`config.mk`:
```
export PLATFORM = asap7
export DESIGN_NAME = cache_arbiter
export DESIGN_NICKNAME = d
export VERILOG_FILES = /design/src/rtl/cache_arbiter.sv
export SDC_FILE = /design/constraint.sdc
export NUM_CORES = 1
export LEC_CHECK = 0
export CORE_AREA = 1 1 57.8 58
export CORNER = BC
export CTS_BUF_LIST = BUFx2_ASAP7_75t_R
export DETAILED_ROUTE_END_ITERATION = 6
export DIE_AREA = 0 0 58.8 59
export DONT_BUFFER_PORTS = 1
export PLACE_DENSITY = 0.3
export RECOVER_POWER = 100
export SYNTH_ARGS = -nofsm -noshare
export SYNTH_HDL_FRONTEND = slang
export SYNTH_SLANG_ARGS = --single-unit
```
`constraint.sdc`:
```
# times in ps, capacitances in fF
create_clock -name clk -period 240 [get_ports clk]
set_input_delay 72 -clock clk [delete_from_list [all_inputs] [get_ports clk]]
set_output_delay 72 -clock clk [all_outputs]
set_load 10 [all_outputs]
```
`src/rtl/cache_arbiter.sv`:
```
// ----------------------------------------------------------------------------
// cache_arbiter
//
// Lets the instruction cache and the data cache share one physical-memory port
// (the cacheline adaptor). One cache is granted at a time. Its request is
// latched into transaction registers and held on the memory side until the
// adaptor responds. When both caches request together, the grant alternates
// round-robin so that neither cache can starve.
//
// Ports
//   clk, rst_n                     clock, synchronous active-low reset
//   i_pmem_read/write/address/wdata  I-cache request (level, held until resp)
//   i_pmem_rdata, i_pmem_resp        I-cache return line and completion pulse
//   d_pmem_*                         the same set for the D-cache
//   mem_read/write/address/wdata     request to the cacheline adaptor
//   mem_rdata, mem_resp              adaptor return line and completion pulse
//   grant_i_count, grant_d_count     completed transactions per cache
//   conflict_count                   IDLE cycles in which both caches requested
// ----------------------------------------------------------------------------
module cache_arbiter #(
    parameter int ADDR_W = 32,
    parameter int LINE_W = 256
) (
    input  logic              clk,
    input  logic              rst_n,

    input  logic              i_pmem_read,
    input  logic              i_pmem_write,
    input  logic [ADDR_W-1:0] i_pmem_address,
    input  logic [LINE_W-1:0] i_pmem_wdata,
    output logic [LINE_W-1:0] i_pmem_rdata,
    output logic              i_pmem_resp,

    input  logic              d_pmem_read,
    input  logic              d_pmem_write,
    input  logic [ADDR_W-1:0] d_pmem_address,
    input  logic [LINE_W-1:0] d_pmem_wdata,
    output logic [LINE_W-1:0] d_pmem_rdata,
    output logic              d_pmem_resp,

    output logic              mem_read,
    output logic              mem_write,
    output logic [ADDR_W-1:0] mem_address,
    output logic [LINE_W-1:0] mem_wdata,
    input  logic [LINE_W-1:0] mem_rdata,
    input  logic              mem_resp,

    output logic [31:0]       grant_i_count,
    output logic [31:0]       grant_d_count,
    output logic [31:0]       conflict_count
);

    typedef enum logic [1:0] {IDLE, SERVE_I, SERVE_D} state_e;
    typedef enum logic       {GRANT_I, GRANT_D}        grant_e;

    // Byte offset within a line; these address bits never reach memory.
    localparam logic [ADDR_W-1:0] LINE_OFF_MASK = ADDR_W'(LINE_W / 8 - 1);

    state_e              state_q;
    grant_e              last_grant_q;
    logic                mem_read_q;
    logic                mem_write_q;
    logic [ADDR_W-1:0]   addr_q;
    logic [LINE_W-1:0]   wdata_q;
    logic [31:0]         grant_i_count_q;
    logic [31:0]         grant_d_count_q;
    logic [31:0]         conflict_count_q;

    // Arbitration decision, only acted upon in IDLE.
    logic                req_i_d;
    logic                req_d_d;
    logic                conflict_d;
    logic                pick_d_d;
    logic                sel_read_d;
    logic                sel_write_d;
    logic [ADDR_W-1:0]   sel_addr_d;
    logic [LINE_W-1:0]   sel_wdata_d;

    // NOTE: every signal assigned in always_comb gets a value on every path
    // (here unconditionally), so no latch can be inferred.
    always_comb begin
        req_i_d     = i_pmem_read | i_pmem_write;
        req_d_d     = d_pmem_read | d_pmem_write;
        conflict_d  = req_i_d & req_d_d;
        // On a conflict the cache not granted last wins.
        pick_d_d    = req_d_d & (~req_i_d | (last_grant_q == GRANT_I));
        // Read and write together is illegal; the write is kept.
        sel_write_d = pick_d_d ? d_pmem_write : i_pmem_write;
        sel_read_d  = pick_d_d ? (d_pmem_read & ~d_pmem_write)
                               : (i_pmem_read & ~i_pmem_write);
        sel_addr_d  = (pick_d_d ? d_pmem_address : i_pmem_address) & ~LINE_OFF_MASK;
        sel_wdata_d = pick_d_d ? d_pmem_wdata : i_pmem_wdata;
    end

    // NOTE: all sequential state uses non-blocking assignments so every
    // register samples pre-edge values regardless of statement order.
    always_ff @(posedge clk) begin
        if (!rst_n) begin
            state_q          <= IDLE;
            last_grant_q     <= GRANT_I;
            mem_read_q       <= 1'b0;
            mem_write_q      <= 1'b0;
            addr_q           <= '0;
            wdata_q          <= '0;
            grant_i_count_q  <= '0;
            grant_d_count_q  <= '0;
            conflict_count_q <= '0;
        end else begin
            unique case (state_q)
                IDLE: begin
                    // A mem_resp seen here is spurious and falls through.
                    if (req_i_d | req_d_d) begin
                        state_q     <= pick_d_d ? SERVE_D : SERVE_I;
                        mem_read_q  <= sel_read_d;
                        mem_write_q <= sel_write_d;
                        addr_q      <= sel_addr_d;
                        wdata_q     <= sel_wdata_d;
                        if (conflict_d) begin
                            conflict_count_q <= conflict_count_q + 32'd1;
                        end
                    end
                end
                SERVE_I: begin
                    if (mem_resp) begin
                        state_q         <= IDLE;
                        mem_read_q      <= 1'b0;
                        mem_write_q     <= 1'b0;
                        last_grant_q    <= GRANT_I;
                        grant_i_count_q <= grant_i_count_q + 32'd1;
                    end
                end
                SERVE_D: begin
                    if (mem_resp) begin
                        state_q         <= IDLE;
                        mem_read_q      <= 1'b0;
                        mem_write_q     <= 1'b0;
                        last_grant_q    <= GRANT_D;
                        grant_d_count_q <= grant_d_count_q + 32'd1;
                    end
                end
                default: begin
                    state_q     <= IDLE;
                    mem_read_q  <= 1'b0;
                    mem_write_q <= 1'b0;
                end
            endcase
        end
    end

    // Memory side comes only from the transaction registers.
    assign mem_read       = mem_read_q;
    assign mem_write      = mem_write_q;
    assign mem_address    = addr_q;
    assign mem_wdata      = wdata_q;

    // Zero-latency response path back to the granted cache.
    assign i_pmem_resp    = (state_q == SERVE_I) & mem_resp;
    assign d_pmem_resp    = (state_q == SERVE_D) & mem_resp;
    assign i_pmem_rdata   = mem_rdata;
    assign d_pmem_rdata   = mem_rdata;

    assign grant_i_count  = grant_i_count_q;
    assign grant_d_count  = grant_d_count_q;
    assign conflict_count = conflict_count_q;

endmodule
```
==> results of run 1 <==
-- worst register-to-register path: stages (launching register included) --
cell and delay [ps]:
DFFHQNx1_ASAP7_75t_R 46, BUFx2_ASAP7_75t_R 18, OAI22x1_ASAP7_75t_R 8, BUFx2_ASAP7_75t_R 21, BUFx10_ASAP7_75t_R 20, BUFx12f_ASAP7_75t_R 22
BUFx12f_ASAP7_75t_R 26, BUFx6f_ASAP7_75t_R 17, BUFx6f_ASAP7_75t_R 13, AND2x2_ASAP7_75t_R 14, BUFx2_ASAP7_75t_R 13, OR3x1_ASAP7_75t_R 19
OA211x2_ASAP7_75t_R 25
-- placed cells by master, fill, tap and decap left out, types with 6 or more instances in the layout --
cell                  instances
BUFx2_ASAP7_75t_R           854
AND2x2_ASAP7_75t_R          555
OR3x1_ASAP7_75t_R           355
DFFHQNx1_ASAP7_75t_R        348
INVx3_ASAP7_75t_R           309
OA211x2_ASAP7_75t_R         285
BUFx3_ASAP7_75t_R           184
BUFx6f_ASAP7_75t_R           63
BUFx12f_ASAP7_75t_R          56
AND2x4_ASAP7_75t_R           52
OR4x1_ASAP7_75t_R            52
AND3x1_ASAP7_75t_R           50
INVx4_ASAP7_75t_R            47
XNOR2x2_ASAP7_75t_R          36
DFFHQNx2_ASAP7_75t_R         36
OAI21x1_ASAP7_75t_R          30
INVx2_ASAP7_75t_R            26
OR2x2_ASAP7_75t_R            26
INVx5_ASAP7_75t_R            25
NAND2x1_ASAP7_75t_R          22
OR5x1_ASAP7_75t_R            18
BUFx4_ASAP7_75t_R            13
NOR2x1_ASAP7_75t_R           12
AOI21x1_ASAP7_75t_R           9
BUFx4f_ASAP7_75t_R            8
AO21x1_ASAP7_75t_R            7
OA21x2_ASAP7_75t_R            7
INVx1_ASAP7_75t_R             6
-- final timing paths --
| check | start | slack, ps | cells after the start | to |
|---|---|---|---|---|
| setup / recovery | state_q[0] | -33 | 4 | d_pmem_resp |
| hold / removal | d_pmem_wdata[61] | 19 | 3 | mem_wdata[61] |
| setup reg to reg | last_grant_q | -28 | 12 | mem_wdata[124] |
| hold reg to reg | last_grant_q | 56 | 2 | last_grant_q |
-- cell families (layout without fill, tap and decap cells) --
family	count (synthesis)	count (layout)	share of synthesized area
compound gates	348	348	0.124
other cells	1	5	0.000132
simple gates	1156	1156	0.311
xor+xnor	36	36	0.0175
flops	384	384	0.339
buf+inv	1094	1601	0.208
fa+ha+maj	1	1	0.000397
-- area by class of cell --
type	count	area [µm²]	area share
multi-input cells	1541	153	0.363
flip-flops and latches	384	112	0.267
repair buffers	1079	98.4	0.233
inverters	389	29.8	0.0706
well taps	632	18.4	0.0437
clock buffers	104	7.58	0.0180
clock inverters	29	1.79	0.00425
tie cells	5	0.219	0.000519
-- power by group through the flow --
stage          logic (µW)  registers, µW  clock network [µW]
6_report             3890           3090                1690
3_5_place_dp         3220           3040                   0
5_1_grt              4050           3100                1870
4_1_cts              3620           3080                1760
3_3_place_gp         3220           3040                   0
2_1_floorplan        3340           3030                   0
-- stage by stage --
step | cell area (µm²) | worst slack (ps) | power [µW] | TNS [ps]
floorplan | 330 | 4.24 | 6370 | 0
global placement | 313 | -73.7 | 6260 | -12479
detailed placement | 313 | -82.0 | 6260 | -14766
CTS | 388 | -51.7 | 8460 | -7112
global route | 421 | -60.6 | 9020 | -16887
finish | 421 | -32.7 | 8670 | -3575
-- per-layer routing --
| layer | share of wire | vias up | global-route usage |
|---|---|---|---|
| M7 | 0.000050 | - | 0 |
| M3 | 0.40 | 2250 | 0.107 |
| M4 | 0.17 | 1037 | 0.0607 |
| M1 | - | 10200 | - |
| M2 | 0.35 | 15200 | 0.121 |
| M6 | 0.021 | 10 | 0.0136 |
| M5 | 0.061 | 388 | 0.0218 |
-- flip-flops by register name, summed over array words and instances (netlist names) --
| signal | cells |
|---|---|
| conflict_count | 32 |
| state_q | 2 |
| mem_address | 27 |
| mem_read | 1 |
| grant_d_count | 32 |
| mem_wdata | 256 |
| mem_write | 1 |
| grant_i_count | 32 |
| last_grant_q | 1 |
-- repair_timing --
item / 4_1_cts / 5_1_grt
setup endpoints to repair: 417 / 659
gates resized for setup: 923 / 239
hold buffers: 574 / 178
hold endpoints to repair: 266 / 140
cloned: 0 / 36
setup buffers: 108 / 68
pin swaps: 4 / 80
==> results.txt, run 1 <==
----------------------------------------------------
[Clock tree]
  Maximum buffer depth of the clock tree ... 4
  CTS H-tree depth ... 3
  Clock root buffer ... BUFx2_ASAP7_75t_R
  Clock transition at the registers of the reported paths ... 19 ps
  Clock sinks ... 384
  Worst-skew pair later-pin latency ... between 100 and 150 ps
  TritonCTS clock tree ... done
  Number of clock buffers inserted by TritonCTS ... 85

[Pwr]
  Net switching power ... roughly 3700 µW
  Sequential cell fraction of total power ... 0.356
  Clock power frac ... 0.195
  Leak Pwr ... 0.311 µW
  Switching fraction of total power ... 0.424
  Pwr per Cell Area ... 20600 nW/µm²
  Internal Power ... 4990 µW
  VDD IR-drop max ... 3.20 mV
  Portion of total power attributed to combinational logic ... 0.449

[Synthesis]
  Top_reg_cell synth ... DFFHQNx1_ASAP7_75t_R
  Post-synthesis instance area ... roughly 330 µm²
  Cells taking the most area after synthesis ... DFFHQNx1_ASAP7_75t_R, AND2x2_ASAP7_75t_R, BUFx2_ASAP7_75t_R
  Fraction of the yosys area taken by sequential cells ... 0.339
  Average footprint of a synthesized cell ... 0.109 µm²
  Unique masters post-synth ... 32
  Number of register bits inferred by synthesis ... 384
  Cell accounting for the most synthesized area ... DFFHQNx1_ASAP7_75t_R
  Synthesized instance count ... between 3k and 4k
  Fraction of synthesis flops using an asynchronous set or reset pin ... 0
  Most common cell in the synthesized netlist ... BUFx2_ASAP7_75t_R
  Cell types with the highest counts after synthesis ... BUFx2_ASAP7_75t_R, AND2x2_ASAP7_75t_R, INVx1_ASAP7_75t_R
  Area share of the leading cell type in the synthesized netlist ... 0.339
  Count of warnings emitted by yosys ... 1

[Floorplanning]
  Effective utilization at floorplan ... 0.103
  Num ports ... 1739
  Die Y ... just under 60 µm
  Core area ... 3220 µm²
  Die ar. ... between 3000 and 4000 µm²
  Std cell rows ... 210
  Die extent in x ... 58.8 µm

[Timing]
  Final count of pins violating max slew ... 0
  Unrepaired setup endpoints after global routing ... yes
  Final critical-path required period ... 273 ps
  Maximum clock frequency ... 3.67 GHz
  Actual transition at the worst max-transition pin ... 254 ps
  Final setup violating endpoints ... between 300 and 400
  Final Cycle Share ... 1.14
  Total count of hold-check failures in the final report ... 0
  Worst slew margin relative to its limit ... 0.205
  Minimum setup slack in the final design ... -32.7 ps
  Minimum hold slack ... 19.1 ps
  Clock Skew ... 11.4 ps

[Critical path]
  Cell type of the slowest stage on the worst timing path ... DFFHQNx1_ASAP7_75t_R
  Required time at the worst-slack endpoint ... around 170 ps
  Cells traversed along the worst timing path ... BUFx3 > NAND2x2 > OR2x6 > INVx6
  Startpoint kind of the worst setup timing path ... flop
  Kind of critical path ... reg2out
  Buffers & Inverters on Critical Path ... 2
  Crit path max-delay family ... flip-flops
  Max incr delay on CP ... just over 40 ps
  Arrival time at the worst endpoint ... 201 ps
  Crit path max fanout ... 4
  Type of destination of the critical path ... output port

[Outcome]
  Failing checks ... negative setup slack
  Status ... finished, violations left

[Cells and area]
  Area growth from synthesis to layout ... 27.7%
  Layout Utilization ... 0.131
  Final layout net count ... 4324
  Filler cell count in the final layout ... 12.5k
  Post-route insts no fill ... 4163
  Ratio of cells with drive above 1 in the final layout ... 0.739
  Diode insertion count for antenna repair ... 0

[Worst hold path]
  Class of the tightest hold or removal check ... in2reg

[Routing]
  Detailed-route wire length ... 20.1 mm
  Via total after detailed routing ... 29.1k
  DRC violation count after routing ... 0
  Routed wire per std cell ... 4.83 µm
  M2 routed wirelength after detailed routing ... around 7.0 mm
  Antenna viol nets, final ... 0
  M3 Wirelength ... approximately 7.9 mm
  Wire length on M4 ... 3.47 mm
  Via count normalized by instance count ... about 7.0
  DRT Pass-1 Iters ... 4
  Number of DRC violations after detailed-routing iteration 0 ... 541

[Global routing]
  Pin count of the biggest net entering global routing ... roughly 150
  Global Route Usage Sum ... 0.0638
  GRT Residual Overflow ... 0
  Vias in the first global route ... 24.5k
  First-pass GRT wire length ... 24.1 mm

[Placement]
  Count of input and output buffers ... 0
  Placer Congestion ... 0.585
  Number of placed instances with taps included ... 3095
  Half-perimeter wire length after placement ... 16.1 mm

[Job]
  Max-cap violations ... 0

----------------------------------------------------
Power figures use the tool's default switching activity.
==> run 2, diff against run 1 <==
CELL_PAD_IN_SITES_DETAIL_PLACEMENT = 2   (was default)
CELL_PAD_IN_SITES_GLOBAL_PLACEMENT = 2   (was default)
CORE_AREA = 1 1 58.4 58.6   (was 1 1 57.8 58)
DIE_AREA = 0 0 59.4 59.6   (was 0 0 58.8 59)
PLACE_DENSITY = 0.37   (was 0.3)
==> run 2 against run 1 <==
Against the previous run: the run still ends with negative setup slack unresolved; clock-buffer cell count increased by 12; clock skew increased by 5.1 ps; sequential share of layout area decreased by 0.85 points; critical endpoint is now i_pmem_resp; largest cell class unchanged; power increased by 2.1%; final cell count increased by 5.8%; core utilization increased by 0.10 points; die area increased by 2.0%; worst setup slack got worse by 20 ps; first-iteration DRC count decreased by 7.2%; clock power increased by 6%; wire length increased by 3.5%.
==> results.txt, run 2 (synthesis results as in run 1) <==
----------------------------------------------------
[Timing]
  Minimum setup slack in the final design ... -52.4 ps (-19.7 ps)
  Final count of pins violating max slew ... 0 (unchanged)
  Final setup violating endpoints ... 430 (+22%)
  Final critical-path required period ... 292 ps (+19.7 ps)
  Unrepaired setup endpoints after global routing ... yes
  Worst slew margin relative to its limit ... 0.0820 (-0.123)
  Actual transition at the worst max-transition pin ... 294 ps (+39.4 ps)
  Final Cycle Share ... 1.22 (+0.0822)
  Clock Skew ... 16.5 ps (+5.11 ps)
  Total count of hold-check failures in the final report ... 0 (unchanged)
  Maximum clock frequency ... 3.42 GHz (-6.7%)

[Global routing]
  Global Route Usage Sum ... 0.0631 (-0.000655)
  Pin count of the biggest net entering global routing ... 132 (-9.0%)
  GRT Residual Overflow ... 0 (unchanged)
  First-pass GRT wire length ... 24.6 mm (+2.0%)
  Vias in the first global route ... 26.8k (+9.6%)

[Clock tree]
  Clock root buffer ... BUFx2_ASAP7_75t_R
  TritonCTS clock tree ... done
  CTS H-tree depth ... 3 (unchanged)
  Maximum buffer depth of the clock tree ... 4 (unchanged)
  Clock sinks ... 384 (unchanged)
  Number of clock buffers inserted by TritonCTS ... 89 (+4.7%)
  Clock transition at the registers of the reported paths ... 18 ps (about the same)
  Worst-skew pair later-pin latency ... 108 ps (+7 ps)

[Routing]
  Via total after detailed routing ... 30.3k (+4.3%)
  DRT Pass-1 Iters ... 4 (unchanged)
  DRC violation count after routing ... 0 (unchanged)
  Antenna viol nets, final ... 0 (unchanged)
  Detailed-route wire length ... 20.8 mm (+3.5%)
  Routed wire per std cell ... 4.72 µm (-2.1%)
  Number of DRC violations after detailed-routing iteration 0 ... 502 (-7.2%)
  Via count normalized by instance count ... 6.88 (-1.5%)

[Cells and area]
  Leading cell type in the layout, fill and taps excluded ... BUFx2_ASAP7_75t_R
  Filler cell count in the final layout ... 14.3k (+14%)
  Final layout net count ... 4552 (+5.3%)
  Ratio of cells with drive above 1 in the final layout ... 0.756 (+0.0172)
  Diode insertion count for antenna repair ... 0 (unchanged)
  Area growth from synthesis to layout ... 31.9%
  Commonest cells after routing, fill and taps aside ... BUFx2_ASAP7_75t_R, AND2x2_ASAP7_75t_R, OR3x1_ASAP7_75t_R
  Area used by multi-input combinational logic ... 152 µm² (-0.79%)
  Layout Utilization ... 0.132 (+0.00103)
  Area of all sequential standard cells ... 112 µm² (unchanged)
  Max FFs per register ... 256 (unchanged)

[Placement]
  Worst setup timing slack at the placement stage ... -75.3 ps (+6.63 ps)
  Half-perimeter wire length after placement ... 15.9 mm (-0.90%)
  Placer Congestion ... 0.570 (-2.6%)
  Count of input and output buffers ... 0 (unchanged)

[Critical path]
  Type of destination of the critical path ... output port
  Startpoint kind of the worst setup timing path ... flop
  Crit path max fanout ... 3 (-1)
  Kind of critical path ... reg2out
  Required time at the worst-slack endpoint ... 168 ps (about the same)
  Arrival time at the worst endpoint ... 220 ps (+20 ps)

[Floorplanning]
  Std cell rows ... 213 (+1.4%)
  Die ar. ... 3540 µm² (+2.0%)
  Die extent in x ... 59.4 µm (+1.0%)
  Effective utilization at floorplan ... 0.100 (-0.00249)
  Num ports ... 1739 (unchanged)
  Die Y ... 59.6 µm (+1.0%)
  Core area ... 3300 µm² (+2.5%)

[Pwr]
  VDD IR-drop max ... 3.33 mV (+4.2%)
  Pwr per Cell Area ... 20300 nW/µm² (-1.2%)
  Leak Pwr ... 0.320 µW (+3.0%)

[Outcome]
  Failing checks ... negative setup slack
  Status ... finished, violations left

[Job]
  Max-cap violations ... 0 (unchanged)

[Worst hold path]
  Class of the tightest hold or removal check ... in2reg

----------------------------------------------------
[run 2: final timing paths]
path	startpoint	endpoint	slack (ps)	depth (start not counted)
worst max-delay path	state_q[0]	i_pmem_resp	-52	4
worst min-delay path	i_pmem_address[21]	mem_address[21]	21	3
worst max register to register	last_grant_q	mem_wdata[67]	-23	9
worst min register to register	conflict_count[31]	conflict_count[31]	60	3
[run 2: through the flow]
step | instances | hold WS [ps] | setup TNS [ps] | total power, µW | instance area [µm²]
floorplan | 3024 | 42.8 | 0 | 6370 | 330
global placement | 3101 | 47.0 | -11603 | 6210 | 314
detailed placement | 3101 | 48.1 | -11859 | 6220 | 314
CTS | 4015 | -13.9 | -8723 | 8600 | 396
global route | 4405 | -0.00532 | -19224 | 9250 | 435
finish | 4405 | 20.5 | -4365 | 8850 | 435
[run 2: worst max-delay path, stage by stage, from the launching register on]
cell	delay, ps
DFFHQNx1_ASAP7_75t_R	41
BUFx3_ASAP7_75t_R	19
INVx1_ASAP7_75t_R	10
AND3x4_ASAP7_75t_R	23
BUFx12f_ASAP7_75t_R	14
[run 2: metal layers]
layer  GRT usage  wire length [µm]  vias to the layer above
M7       0.00219                82                        -
M6        0.0119               372                       40
M4        0.0685              3660                     1262
M1             -                 -                    10600
M5        0.0293              1450                      403
M2         0.109              7010                    16000
M3         0.102              8230                     2017
[run 2: layout make-up]
cell class / count / share of cell area
tap: 641 / 0.0429
timing repair buffer: 1303 / 0.258
tie: 5 / 0.000502
clock buffer: 116 / 0.0194
multi-input combinational: 1541 / 0.348
inverter: 389 / 0.0684
clock inverter: 26 / 0.00375
sequential: 384 / 0.258
[run 2: where the power goes]
part           internal, µW  total, µW  switching (µW)  leakage (µW)
logic                  1610       3960            2360         0.251
registers              2870       3090             223        0.0636
clock network           669       1790            1120       0.00602
[run 2: repair_timing]
action | 4_1_cts | 5_1_grt
setup buffers | 103 | 65
pin swaps | 3 | 81
hold buffers | 670 | 312
gates resized for setup | 922 | 157
gates cloned | 0 | 36
hold endpoints to repair | 288 | 211
endpoints found under the setup margin | 394 | 715
==> run 3, diff against run 2 <==
CORE_AREA = 1 1 57.6 57.8   (was 1 1 58.4 58.6)
DIE_AREA = 0 0 58.6 58.8   (was 0 0 59.4 59.6)
clock period = 340 ps   (was 240 ps; I/O delays follow)
==> run 3 against run 2 <==
Against the previous run: the run now ends clean; largest power group unchanged; via count decreased by 20%; clock skew shrank 6.7 ps; clock power decreased by 30%; worst setup slack improved by 78 ps; cell area down 27%; register-to-register slack better by 50 ps; global-route usage shrank 0.30 points.
==> results.txt, run 3 (synthesis results as in run 1) <==
----------------------------------------------------
[Outcome]
  Status ... complete, no violations

[Floorplanning]
  Die extent in x ... 58.6 µm (-1.3%)
  Core area ... 3210 µm² (-2.8%)
  Num ports ... 1739 (unchanged)
  Die Y ... 58.8 µm (-1.3%)
  Std cell rows ... 210 (-1.4%)
  Effective utilization at floorplan ... 0.103 (+0.00288)
  Die ar. ... 3450 µm² (-2.7%)

[Timing]
  Actual transition at the worst max-transition pin ... 285 ps (-8.28 ps)
  Final setup violating endpoints ... 0 (-100%)
  Minimum hold slack ... 27.1 ps (+6.60 ps)
  Final count of pins violating max slew ... 0 (unchanged)
  Total count of hold-check failures in the final report ... 0 (unchanged)
  Fin Setup TNS ... 0 ps (+4365 ps)
  Clock Skew ... 9.80 ps (-6.69 ps)
  Unrepaired setup endpoints after global routing ... no
  Final Cycle Share ... 0.924
  Final critical-path required period ... approximately 310 ps
  Maximum clock frequency ... 3.18 GHz
  Worst slew margin relative to its limit ... 0.108 (+0.0259)

[Cells and area]
  Ratio of cells with drive above 1 in the final layout ... 0.476 (-0.280)
  Max FFs per register ... 256 (unchanged)
  Area growth from synthesis to layout ... -3.80%
  Leading cell type in the layout, fill and taps excluded ... AND2x2_ASAP7_75t_R
  Diode insertion count for antenna repair ... 0 (unchanged)
  Final layout net count ... 3338 (-27%)
  Commonest cells after routing, fill and taps aside ... AND2x2_ASAP7_75t_R, DFFHQNx1_ASAP7_75t_R, INVx1_ASAP7_75t_R

[Routing]
  Number of DRC violations after detailed-routing iteration 0 ... 417 (-17%)
  DRC violation count after routing ... 0 (unchanged)
  Routed wire per std cell ... 5.71 µm (+21%)
  Detailed-route wire length ... 18.2 mm (-13%)
  Antenna viol nets, final ... 0 (unchanged)
  Via count normalized by instance count ... 7.58 (+10%)
  DRT Pass-1 Iters ... 4 (unchanged)
  Via total after detailed routing ... 24.1k (-20%)

[Clock tree]
  Maximum buffer depth of the clock tree ... 4 (unchanged)
  Clock root buffer ... BUFx2_ASAP7_75t_R
  TritonCTS clock tree ... done
  Worst-skew pair later-pin latency ... 104 ps (-4 ps)
  Clock transition at the registers of the reported paths ... 17 ps (about the same)
  Clock sinks ... 384 (unchanged)
  CTS H-tree depth ... 3 (unchanged)
  Number of clock buffers inserted by TritonCTS ... 87 (-2.2%)

[Pwr]
  Leak Pwr ... 0.212 µW (-34%)
  VDD IR-drop max ... 1.85 mV (-44%)
  Pwr per Cell Area ... 17300 nW/µm² (-15%)

[Placement]
  Count of input and output buffers ... 0 (unchanged)
  Placer Congestion ... 0.585 (+2.7%)
  Half-perimeter wire length after placement ... 15.3 mm (-4.0%)

[Critical path]
  Kind of critical path ... reg2out
  Buffers & Inverters on Critical Path ... 1 (-2)
  Cell type of the slowest stage on the worst timing path ... DFFHQNx1_ASAP7_75t_R
  Cells traversed along the worst timing path ... INVx1
  Crit path max fanout ... 10 (+7)
  Startpoint kind of the worst setup timing path ... flop
  Required time at the worst-slack endpoint ... 238 ps (+70 ps)
  Arrival time at the worst endpoint ... 212 ps (-8 ps)
  Crit path max-delay family ... flip-flops
  Max incr delay on CP ... 62 ps (+21 ps)
  Type of destination of the critical path ... output port

[Global routing]
  Vias in the first global route ... 22.2k (-17%)
  Global Route Usage Sum ... 0.0601 (-0.00297)
  First-pass GRT wire length ... 22.4 mm (-8.7%)
  Pin count of the biggest net entering global routing ... 136 (+3.0%)
  GRT Residual Overflow ... 0 (unchanged)

[Worst hold path]
  Class of the tightest hold or removal check ... in2reg

[Job]
  Max-cap violations ... 0 (unchanged)

----------------------------------------------------
run 3: area by class of cell:
| type | count | area [µm²] |
|---|---|---|
| clock buffers | 123 | 8.97 |
| clock inverters | 19 | 1.21 |
| fillers | 12900 | 2890 |
| inverters | 389 | 17.2 |
| multi-input cells | 1541 | 150 |
| flip-flops and latches | 384 | 112 |
| well taps | 632 | 18.4 |
| tie cells | 5 | 0.219 |
| repair buffers | 91 | 9.94 |
run 3: layer usage:
layer	wire, µm	GRT usage	vias to the layer above
M7	2	0	-
M6	256	0.00832	18
M5	1430	0.0270	338
M4	3760	0.0666	1123
M3	6790	0.0979	1880
M2	5960	0.106	12600
M1	-	-	8193
run 3: where the power goes:
group,total (µW),internal [µW],switching (µW)
Clock,1250,490,755
Sequential,2090,2020,62.2
Combinational,2180,664,1510
run 3: timing repair:
action	in CTS	in global routing
hold buffers	3	1
gates cloned	0	0
resized for setup	7	9
setup buffers	3	1
hold endpoints to repair	8	1
pin swaps	1	1
endpoints found under the setup margin	3	7
run 3: worst paths after layout:
check                    start                 to  slack (ps)  depth (start not counted)
max          grant_d_count[11]  grant_d_count[11]          26                          1
min                d_pmem_read           mem_read          27                          3
max reg2reg         state_q[0]     mem_wdata[116]          27                          8
min reg2reg  grant_d_count[31]  grant_d_count[31]          48                          2
run 3: per-stage QoR:
step / power (µW) / worst slack (ps) / util / area, µm² / std cells
6_report: 5510 / 25.9 / 0.0991 / 318 / 3184
2_1_floorplan: 4500 / 74.2 / - / 330 / 3024
4_1_cts: 5650 / 0.0619 / 0.0993 / 318 / 3181
5_1_grt: 5760 / 0.262 / 0.0991 / 318 / 3184
3_3_place_gp: 4400 / 6.29 / 0.0959 / 308 / 3033
3_5_place_dp: 4390 / 9.21 / 0.0959 / 308 / 3033
